**src/rtl/addr_gen_multi.sv**
```systemverilog
// Multi-counter address generator: base counter + series register + offset, 3-stage request pipeline.
// Define ADDR_GEN_WRAP_EN to make each counter wrap back to its start at the end of its region.
module addr_gen_multi #(
    parameter int ADDR_WIDTH   = 9,
    parameter int N_CNT        = 4,
    parameter int OFFSET_WIDTH = 4,
    parameter logic [N_CNT*ADDR_WIDTH-1:0] CNT_START = {9'd192, 9'd128, 9'd64, 9'd0},
    parameter logic [N_CNT*ADDR_WIDTH-1:0] CNT_INC   = {4{9'd8}},
    parameter logic [N_CNT*ADDR_WIDTH-1:0] CNT_LEN   = {4{9'd64}},
    parameter int SERIES_INC   = 16
) (
    input  logic                     clk,
    input  logic                     rst,
    input  logic                     req_valid,
    input  logic [$clog2(N_CNT)-1:0] cnt_sel,
    input  logic [OFFSET_WIDTH-1:0]  offset,
    input  logic [N_CNT-1:0]         cnt_inc,
    input  logic [N_CNT-1:0]         cnt_rst,
    input  logic                     series_inc,
    input  logic                     series_rst,
    output logic [ADDR_WIDTH-1:0]    addr_out,
    output logic                     addr_valid,
    output logic [N_CNT-1:0]         wrap_pulse
);

    localparam logic [ADDR_WIDTH-1:0] SERIES_STEP = ADDR_WIDTH'(SERIES_INC);

    function automatic logic [ADDR_WIDTH-1:0] add_mod(input logic [ADDR_WIDTH-1:0] a,
                                                      input logic [ADDR_WIDTH-1:0] b);
        return a + b;
    endfunction

    function automatic logic [ADDR_WIDTH-1:0] field(input logic [N_CNT*ADDR_WIDTH-1:0] vec,
                                                    input int idx);
        return vec[idx*ADDR_WIDTH +: ADDR_WIDTH];
    endfunction

    logic [ADDR_WIDTH-1:0]   cnt [N_CNT];
    logic [ADDR_WIDTH-1:0]   series_r;
    logic                    series_inc_r;
    logic                    series_rst_r;
    logic [N_CNT-1:0]        wrap_r;

    logic [ADDR_WIDTH-1:0]   base_p0;
    logic [OFFSET_WIDTH-1:0] off_p0;
    logic                    vld_p0;
    logic [ADDR_WIDTH-1:0]   sum_p1;
    logic [OFFSET_WIDTH-1:0] off_p1;
    logic                    vld_p1;
    logic [ADDR_WIDTH-1:0]   addr_p2;
    logic                    vld_p2;

    // Counter bank and series register; rst overrides every strobe.
    always_ff @(posedge clk) begin
        if (rst) begin
            for (int i = 0; i < N_CNT; i++) cnt[i] <= field(CNT_START, i);
            wrap_r       <= '0;
            series_r     <= '0;
            series_inc_r <= 1'b0;
            series_rst_r <= 1'b0;
        end else begin
            wrap_r <= '0;
            for (int i = 0; i < N_CNT; i++) begin
                if (cnt_rst[i]) begin
                    cnt[i] <= field(CNT_START, i);
                end else if (cnt_inc[i]) begin
`ifdef ADDR_GEN_WRAP_EN
                    // One extra bit so a region ending at 2^ADDR_WIDTH still compares correctly.
                    if (({1'b0, cnt[i]} + {1'b0, field(CNT_INC, i)}) >=
                        ({1'b0, field(CNT_START, i)} + {1'b0, field(CNT_LEN, i)})) begin
                        cnt[i]    <= field(CNT_START, i);
                        wrap_r[i] <= 1'b1;
                    end else begin
                        cnt[i] <= add_mod(cnt[i], field(CNT_INC, i));
                    end
`else
                    cnt[i] <= add_mod(cnt[i], field(CNT_INC, i));
`endif
                end
            end
            series_inc_r <= series_inc;
            series_rst_r <= series_rst;
            if (series_rst_r) begin
                series_r <= '0;
            end else if (series_inc_r) begin
                series_r <= add_mod(series_r, SERIES_STEP);
            end
        end
    end

`ifdef ADDR_GEN_WRAP_EN
    assign wrap_pulse = wrap_r;
`else
    assign wrap_pulse = '0;
`endif

    // Pipeline control: valids and the held output address.
    always_ff @(posedge clk) begin
        if (rst) begin
            vld_p0  <= 1'b0;
            vld_p1  <= 1'b0;
            vld_p2  <= 1'b0;
            addr_p2 <= '0;
        end else begin
            vld_p0 <= req_valid;
            vld_p1 <= vld_p0;
            vld_p2 <= vld_p1;
            if (vld_p1) addr_p2 <= add_mod(sum_p1, ADDR_WIDTH'(off_p1));
        end
    end

    // S1: sample base counter before this cycle's counter update
    always_ff @(posedge clk) begin
        base_p0 <= cnt[cnt_sel];
        off_p0  <= offset;
        // S2: add series register as it stands now
        sum_p1  <= add_mod(base_p0, series_r);
        off_p1  <= off_p0;
    end

    assign addr_out   = addr_p2;
    assign addr_valid = vld_p2;

endmodule

```
**config.mk**
```make
export PLATFORM = asap7
export DESIGN_NAME = addr_gen_multi
export DESIGN_NICKNAME = d
export VERILOG_FILES = /design/src/rtl/addr_gen_multi.sv
export SDC_FILE = /design/constraint.sdc
export NUM_CORES = 1
export LEC_CHECK = 0
export BUFFER_PORTS_ARGS = -buffer_cell BUFx2_ASAP7_75t_R
export CORE_ASPECT_RATIO = 0.5
export CORE_MARGIN = 3
export CORE_UTILIZATION = 45
export CORNER = TC
export DETAILED_ROUTE_END_ITERATION = 10
export PLACE_DENSITY_LB_ADDON = 0.25
export SETUP_SLACK_MARGIN = 40.0
export SLEW_MARGIN = 10
export SYNTH_ARGS = -nofsm -noshare
export SYNTH_HDL_FRONTEND = slang
export SYNTH_SLANG_ARGS = --single-unit
```
**constraint.sdc**
```tcl
# times in ps, capacitances in fF
create_clock -name clk -period 225 [get_ports clk]
set_clock_uncertainty 5 [all_clocks]
set_input_delay 33.75 -clock clk [delete_from_list [all_inputs] [get_ports clk]]
set_output_delay 33.75 -clock clk [all_outputs]
set_load 1 [all_outputs]
```
==> reports/metrics.csv, run 1 <==
metric;value;unit
outcome;finished with violations;
violations;negative setup slack;
finalNetCount;413;
rsz0062_at_grt;true;
post_dp_cell_area;42.2;µm²
grt_use_total;0.0361;
placementRows;23;
wirelength;685;µm
path_clk_slew;21;ps
overflow;0;
worst_setup_path_end_kind;flop;
ios;33;
synth_area_leaders;DFFHQNx1 49%, INVx1 4.6%, NAND2x1 4.4%;
core_area;80.1;µm²
drt-pass1-iter-count;3;
p_per_area;14300;nW/µm²
area_growth;32.8;%
gp_congestion;0.500;
port_buffers;28;
grt_pass1_vias;2532;
path_cells;NOR2x1 > FAx1 > FAx1 > XNOR2x2 > XNOR2x2;
fp.dieArea;237;µm²
dp_hpwl;499;µm
syn_inst;278;
max_slew_margin;0.689;
worstSkewPairLatency;62;ps
cts-root-buf;BUFx4;
synth_area;37.8;µm²
grt_max_degree;25;
ys_ff_latch;63;
start_util;0.472;
routedWlPerCell;1.55;µm
grt_pass1_wl;1.09;mm
crit_type;reg -> reg;
cts_buffer_depth;2;
cts.sinks;63;
yosysWarningCount;1;
worst_r2r_startpoint;series_r[4]$_SDFFE_PP0P_;
min_path_type;in -> reg;
finalSetupViolCount;1;
diodes;0;
synth_top_area_share;0.486;
final_util;0.627;
ys_types;28;
power;0.717;mW
n_fill_cell;388;
crit_slowest_cell;DFFHQNx1;
cts_tree;done;
drive_gt1_frac;0.476;
drc;0;
arrival;271;ps
cp_max_fo;2;
crit_start;series_r[4]$_SDFFE_PP0P_;
via_count;2639;
setup_ws;-0.629;ps
synth_top_cell_by_area;DFFHQNx1;
critPathLaunchType;flop;
p_leak;51.4;nW
fin_tns_setup;-0.629;ps
hold_viol;0;
syn_area_per_cell;0.136;µm²
die_x;19.0;µm
max_stage_delay;59;ps
reg2reg_to;sum_p1[7]$_DFF_P_;
required;270;ps
htree_levels;3;
min_period;226;ps
cts_buffers;9;
rrSetupSlack;-0.6;ps
fin_crit_sh;1.00;
irDropWorstVdd;5.69;mV
ant_nets;0;
endpoint;sum_p1[7]$_DFF_P_;
max_freq;4430;MHz
tightest_slew;99.6;ps
maxCapViolations;0;
die_height;12.5;µm
slew_violations;0;
seq_area_frac_synth;0.486;
drt-vias-per-instance;5.96;
final_cell_area;50.2;µm²
drt_iter0_drc;53;
r2r.worst_path.cells;5;
critical path, delay by kind of cell, from the launching register on:
family	cells	cell delay [ps]
xor gates and xnor gates	2	70
adders and majority gates	2	61
DFF	1	59
and+or+nand+nor	1	19
placed cells by master (no fill, tap or decap), types with 2 or more instances in the layout:
cell type  Yosys  final
AND2x2        13     12
AND3x1        18     18
AND4x1         2      2
AO21x1        18     18
BUFx10         0      2
BUFx2         11     46
BUFx3          2     63
BUFx4          0      9
BUFx4f         0      2
BUFx6f         0      4
DFFHQNx1      63     63
FAx1           2      2
INVx1         40     36
INVx2          0      4
MAJx2          2      2
NAND2x1       19     19
NOR2x1        17     17
OA211x2       10     10
OA21x2         8      8
OAI21x1        8      8
OR2x2          3      3
OR3x1         10     10
OR4x1          5      5
OR5x1          2      2
TIELOx1        1      4
XNOR2x2        9      9
XOR2x2         8      8
metrics by stage:
stage	std cells	hold WS, ps	worst slack, ps
2_1_floorplan	281	18.1	-9.66
3_3_place_gp	361	34.5	4.01
3_5_place_dp	361	34.7	-1.78
4_1_cts	430	1.81	-1.74
5_1_grt	443	0.437	-6.96
6_report	443	3.67	-0.629
power by group:
group	switching, mW	internal [mW]
logic	0.0309	0.0432
registers	0.00688	0.340
clock network	0.123	0.173
state kept, by name (all words and copies together) (netlist names), 4 cells and up:
register / count
off_p1: 4
sum_p1: 6
series_r: 5
off_p0: 4
base_p0: 6
addr_out: 9
cnt: 24
layout make-up:
type / count / area, µm² / share of cell area
timing repair buffer: 113 / 9.45 / 0.188
sequential: 63 / 18.4 / 0.366
tap: 46 / 1.34 / 0.0267
multi-input combinational: 161 / 16.9 / 0.337
clock inverter: 2 / 0.175 / 0.00348
clock buffer: 14 / 2.00 / 0.0398
tie: 4 / 0.175 / 0.00348
inverter: 40 / 1.81 / 0.0360
how the worst min path moves through the flow:
stage                   start                 to  slack [ps]  cells after the start
floorplan           offset[0]  off_p0[0]$_DFF_P_          18                      0
detailed placement  offset[0]  off_p0[0]$_DFF_P_          35                      1
global route              rst  vld_p1$_SDFF_PP0_         0.4                      3
finish                    rst  vld_p1$_SDFF_PP0_           4                      3
global placement    offset[0]  off_p0[0]$_DFF_P_          35                      1
CTS                       rst  vld_p1$_SDFF_PP0_           2                      3
kinds of logic after synthesis:
family / count (synthesis) / share of synthesized area
compound gates: 48 / 0.132
xor+xnor: 17 / 0.0721
fa+ha+maj: 4 / 0.0177
buf+inv: 53 / 0.0721
flops: 63 / 0.486
other cells: 1 / 0.00116
simple gates: 92 / 0.219
routing by layer:
layer / global-route usage / up-vias / wire length, µm
M1: - / 1123 / -
M2: 0.0702 / 1376 / 277
M3: 0.0672 / 114 / 309
M4: 0.0174 / 26 / 50
M5: 0.0230 / 0 / 48
M6: 0 / 0 / 0
M7: 0 / - / 0
what timing repair did:
item	CTS	global route
hold buffers	28	0
resized for setup	17	3
pin swaps	11	10
setup buffers	25	13
setup endpoints to repair	27	28
hold endpoints to repair	29	0
cells in the mapped netlist, drive strengths merged:
library cell,count
INV,40
AO32,1
TIELO,1
NOR2,17
OR2,3
OAI21,8
AND5,2
NAND2,19
AND3,18
DFFHQN,63
FA,2
OA211,10
AOI22,1
BUF,13
OR3,10
AND2,13
XNOR2,9
MAJ,2
AO21,19
AND4,2
OR5,2
OA21,8
OR4,6
AOI21,1
XOR2,8
No activity file was read; power rests on OpenSTA's default activity.
==> inputs of run 2 (changes only) <==
--- a/config.mk
+++ b/config.mk
@@ -6,9 +6,10 @@
 export NUM_CORES = 1
 export LEC_CHECK = 0
 export BUFFER_PORTS_ARGS = -buffer_cell BUFx2_ASAP7_75t_R
+export CAP_MARGIN = 15
 export CORE_ASPECT_RATIO = 0.5
 export CORE_MARGIN = 3
-export CORE_UTILIZATION = 45
+export CORE_UTILIZATION = 58
 export CORNER = TC
 export DETAILED_ROUTE_END_ITERATION = 10
 export PLACE_DENSITY_LB_ADDON = 0.25
==> constraint.sdc (replaced) <==
# times in ps, capacitances in fF
create_clock -name clk -period 229 [get_ports clk]
set_clock_uncertainty 5 [all_clocks]
set_input_delay 34.35 -clock clk [delete_from_list [all_inputs] [get_ports clk]]
set_output_delay 34.35 -clock clk [all_outputs]
set_load 1 [all_outputs]
==> reports/metrics.csv, run 2 (synthesis results as in run 1) <==
metric;value;unit
routedWlPerCell;1.62;µm
outcome;completed;
arrival;271;ps
largest_reg_flops;24;
min_path_type;in -> reg;
overflow;0;
worstSkewPairLatency;62;ps
wirelength;702;µm
drt_iter0_drc;79;
diodes;0;
slew_violations;0;
whs_path_depth;3;
area_growth;30.9;%
holdWs;3.86;ps
irDropWorstVdd;5.70;mV
min_from;rst;
final_cell_mix;62 x DFFHQNx1, 61 x BUFx3, 46 x BUFx2;
min_period;227;ps
maxCapViolations;0;
p_per_area;13700;nW/µm²
mostFrequentLayoutCell;DFFHQNx1;
power;0.678;mW
p_leak;50.5;nW
cts_buffer_depth;2;
dpl_worst_slack;-0.0446;ps
cts_buffers;9;
die_x;17.4;µm
path_clk_slew;22;ps
cp_max_fo;2;
core_area;61.2;µm²
start_util;0.617;
fin_crit_sh;0.990;
hold-path-endpoint;vld_p1$_SDFF_PP0_;
placementRows;20;
max_freq;4410;MHz
dp_cells;351;
reg2reg_to;sum_p1[7]$_DFF_P_;
top_register;cnt;
instances_no_fill;434;
rsz0062_at_grt;true;
ios;33;
rrSetupSlack;2;ps
r2r.worst_path.cells;5;
drt-pass1-iter-count;3;
worst_r2r_startpoint;base_p0[4]$_DFF_P_;
cts.sinks;63;
crit_type;reg -> reg;
tightest_slew;100;ps
drc;0;
hold_viol;0;
setup_ws;2.37;ps
drt-vias-per-instance;6.01;
grt_pass1_wl;1.08;mm
dp_hpwl;498;µm
via_count;2607;
required;274;ps
port_buffers;28;
worst_setup_path_end_kind;flop;
cts_tree;done;
fp.dieArea;204;µm²
grt_pass1_vias;2506;
grt_max_degree;25;
max_slew_margin;0.687;
critPathLaunchType;flop;
htree_levels;3;
drive_gt1_frac;0.472;
die_height;11.7;µm
finalSetupViolCount;0;
cts-root-buf;BUFx4;
ant_nets;0;
gp_congestion;0.495;
grt_use_total;0.0416;
finalNetCount;410;
-- run 2: per-stage QoR --
stage / TNS, ps / utilization / area (µm²)
after CTS: 0 / 0.777 / 47.6
final: 0 / 0.808 / 49.5
after global routing: -4.83 / 0.808 / 49.5
after global placement: 0 / 0.681 / 41.7
after floorplan: -5.66 / - / 38.1
after detailed placement: -0.0446 / 0.681 / 41.7
-- run 2: layout make-up --
type | instances | area (µm²)
fillers | 271 | 11.7
tie cells | 4 | 0.175
flip-flops and latches | 63 | 18.4
repair buffers | 110 | 9.13
well taps | 40 | 1.17
clock buffers | 13 | 1.71
inverters | 40 | 1.79
clock inverters | 3 | 0.248
multi-input cells | 161 | 16.9
-- run 2: report_power, final --
part	switching (mW)	internal, mW	total [mW]
registers	0.00692	0.334	0.341
clock network	0.121	0.144	0.265
logic	0.0303	0.0415	0.0719
-- run 2: repair_timing --
action,in CTS,in global routing
hold endpoints to repair,22,5
pin swaps,3,13
gates resized for setup,4,14
setup buffers,24,15
hold buffers,24,4
setup endpoints to repair,20,26
-- run 2: how the worst max path moves through the flow --
stage	startpoint	end	slack, ps	cells past startpoint
floorplan	series_r[4]$_SDFFE_PP0P_	sum_p1[7]$_DFF_P_	-6	6
global placement	base_p0[4]$_DFF_P_	sum_p1[7]$_DFF_P_	6	5
detailed placement	base_p0[4]$_DFF_P_	sum_p1[7]$_DFF_P_	-0.04	5
CTS	base_p0[4]$_DFF_P_	sum_p1[7]$_DFF_P_	4	5
global route	base_p0[4]$_DFF_P_	sum_p1[7]$_DFF_P_	-5	5
finish	base_p0[4]$_DFF_P_	sum_p1[7]$_DFF_P_	2	5
-- run 2: routing by layer --
metal / track usage / vias up / wire length, µm / part of all wire
M3: 0.0799 / 110 / 329 / 0.47
M2: 0.0810 / 1356 / 275 / 0.39
M6: 0 / 0 / 0 / 0
M7: 0 / - / 0 / 0
M4: 0.0274 / 25 / 67 / 0.095
M1: - / 1116 / - / -
M5: 0.0158 / 0 / 29 / 0.041
-- run 2: worst max-delay path, stage by stage, from the launching register on --
cell and delay [ps]:
DFFHQNx1 57, NOR2x1 19, FAx1 29, FAx1 34
XNOR2x2 42, XNOR2x2 28
==> inputs of run 3 (changes only) <==
--- a/config.mk
+++ b/config.mk
@@ -5,6 +5,7 @@
 export SDC_FILE = /design/constraint.sdc
 export NUM_CORES = 1
 export LEC_CHECK = 0
+export ABC_CLOCK_PERIOD_IN_PS = 229
 export BUFFER_PORTS_ARGS = -buffer_cell BUFx2_ASAP7_75t_R
 export CAP_MARGIN = 15
 export CORE_ASPECT_RATIO = 0.5
@@ -13,7 +14,6 @@
 export CORNER = TC
 export DETAILED_ROUTE_END_ITERATION = 10
 export PLACE_DENSITY_LB_ADDON = 0.25
-export SETUP_SLACK_MARGIN = 40.0
 export SLEW_MARGIN = 10
 export SYNTH_ARGS = -nofsm -noshare
 export SYNTH_HDL_FRONTEND = slang
==> reports/metrics.csv, run 3 (synthesis results as in run 1) <==
metric;value;unit
via_count;2409;
final_cell_mix;63 x DFFHQNx1, 54 x BUFx2, 40 x INVx1;
htree_levels;3;
grt_pass1_vias;2428;
area_growth;22.5;%
cts_resized;0;
die_x;17.4;µm
overflow;0;
drt-pass1-iter-count;4;
dp_cells;352;
cts_buffer_depth;2;
outcome;completed;
cts.sinks;63;
grtUsagem3;0.0706;
max_freq;4380;MHz
top_usage_layer;M2;
cts_tree;done;
arrival;273;ps
rsz0062_at_grt;true;
port_buffers;28;
critPathTopFamily;XOR/XNOR gates;
min_period;228;ps
drt_iter0_drc;62;
finalNetCount;374;
slew_violations;0;
worst_setup_path_end_kind;flop;
p_per_area;15800;nW/µm²
die_height;11.7;µm
tightest_slew;96.7;ps
core_area;61.2;µm²
r2r.worst_path.cells;5;
p_leak;43.7;nW
fin_crit_sh;0.998;
cp_max_fo;2;
crit_type;reg -> reg;
fin_tns_setup;0;ps
critPathLaunchType;flop;
path_cells;NOR2x1 > FAx1 > FAx1 > XNOR2x2 > XNOR2x2;
diodes;0;
mostFrequentLayoutCell;DFFHQNx1;
crit_slowest_cell;DFFHQNx1;
wirelength;651;µm
instances_no_fill;398;
grt_pass1_wl;1.07;mm
path_buf_inv;0;
drt-vias-per-instance;6.05;
fp.dieArea;204;µm²
start_util;0.617;
grt_use_total;0.0405;
worstSkewPairLatency;62;ps
max_stage_delay;59;ps
maxCapViolations;0;
cts-root-buf;BUFx4;
ant_nets;0;
path_clk_slew;23;ps
hold_viol;0;
irDropWorstVdd;7.85;mV
max_slew_margin;0.698;
ios;33;
power;0.730;mW
gp_congestion;0.490;
whs_path_depth;3;
finalSetupViolCount;0;
drive_gt1_frac;0.405;
placementRows;20;
holdWs;0.546;ps
required;274;ps
path_depth;5;
grtUsagem2;0.0850;
top_register;cnt;
min_path_type;in -> reg;
largest_reg_flops;24;
routedWlPerCell;1.64;µm
grt_max_degree;25;
final_util;0.756;
dp_hpwl;495;µm
drc;0;
grt_use_m4;0.0224;
cts_buffers;9;
[run 3: cell types whose count changed in the layout (fill, tap and decap cells not counted), sizes merged]
| cell | change |
|---|---|
| BUF | -36 |
[run 3: worst register-to-register path: cells and delay by family (launching register included)]
kind,cells,stage delay (ps)
DFF,1,59
adders and majority gates,2,63
and+or+nand+nor,1,19
xor gates and xnor gates,2,71
[run 3: per-layer routing]
metal / routed length, µm / vias to the layer above
M7: 0 / -
M6: 0 / 0
M5: 41 / 0
M4: 68 / 27
M3: 288 / 111
M2: 252 / 1227
M1: - / 1044
[run 3: final timing paths]
path / startpoint / to / slack (ps)
setup / recovery: base_p0[4]$_DFF_P_ / sum_p1[7]$_DFF_P_ / 0.5
setup reg to reg: base_p0[4]$_DFF_P_ / sum_p1[7]$_DFF_P_ / 0.5
hold reg to reg: off_p0[2]$_DFF_P_ / off_p1[2]$_DFF_P_ / 37
hold / removal: cnt_rst[0] / cnt[0][7]$_SDFFCE_PN0P_ / 0.5
[run 3: layout make-up]
class | count | area (µm²)
clock buffer | 13 | 2.20
clock inverter | 3 | 0.292
fill | 299 | 14.9
inverter | 40 | 1.75
multi-input combinational | 161 | 16.7
sequential | 63 | 18.4
tap | 40 | 1.17
tie | 4 | 0.175
timing repair buffer | 74 | 5.69
[run 3: stage by stage]
stage               instance area, µm²  worst slack, ps
floorplan                         37.9            -5.66
global placement                  41.6            -4.35
detailed placement                41.6            -12.9
CTS                               45.9             1.63
global route                      46.3            -6.53
finish                            46.3            0.513
[run 3: timing repair]
action	CTS	global route
endpoints found under the hold margin	22	2
endpoints found under the setup margin	2	2
hold buffers	24	2
setup buffers	1	3
pin swaps	0	0
[run 3: power by group]
group	leakage, nW	switching, mW	internal, mW
registers	14.0	0.00749	0.334
clock network	3.48	0.128	0.201
logic	26.2	0.0270	0.0332
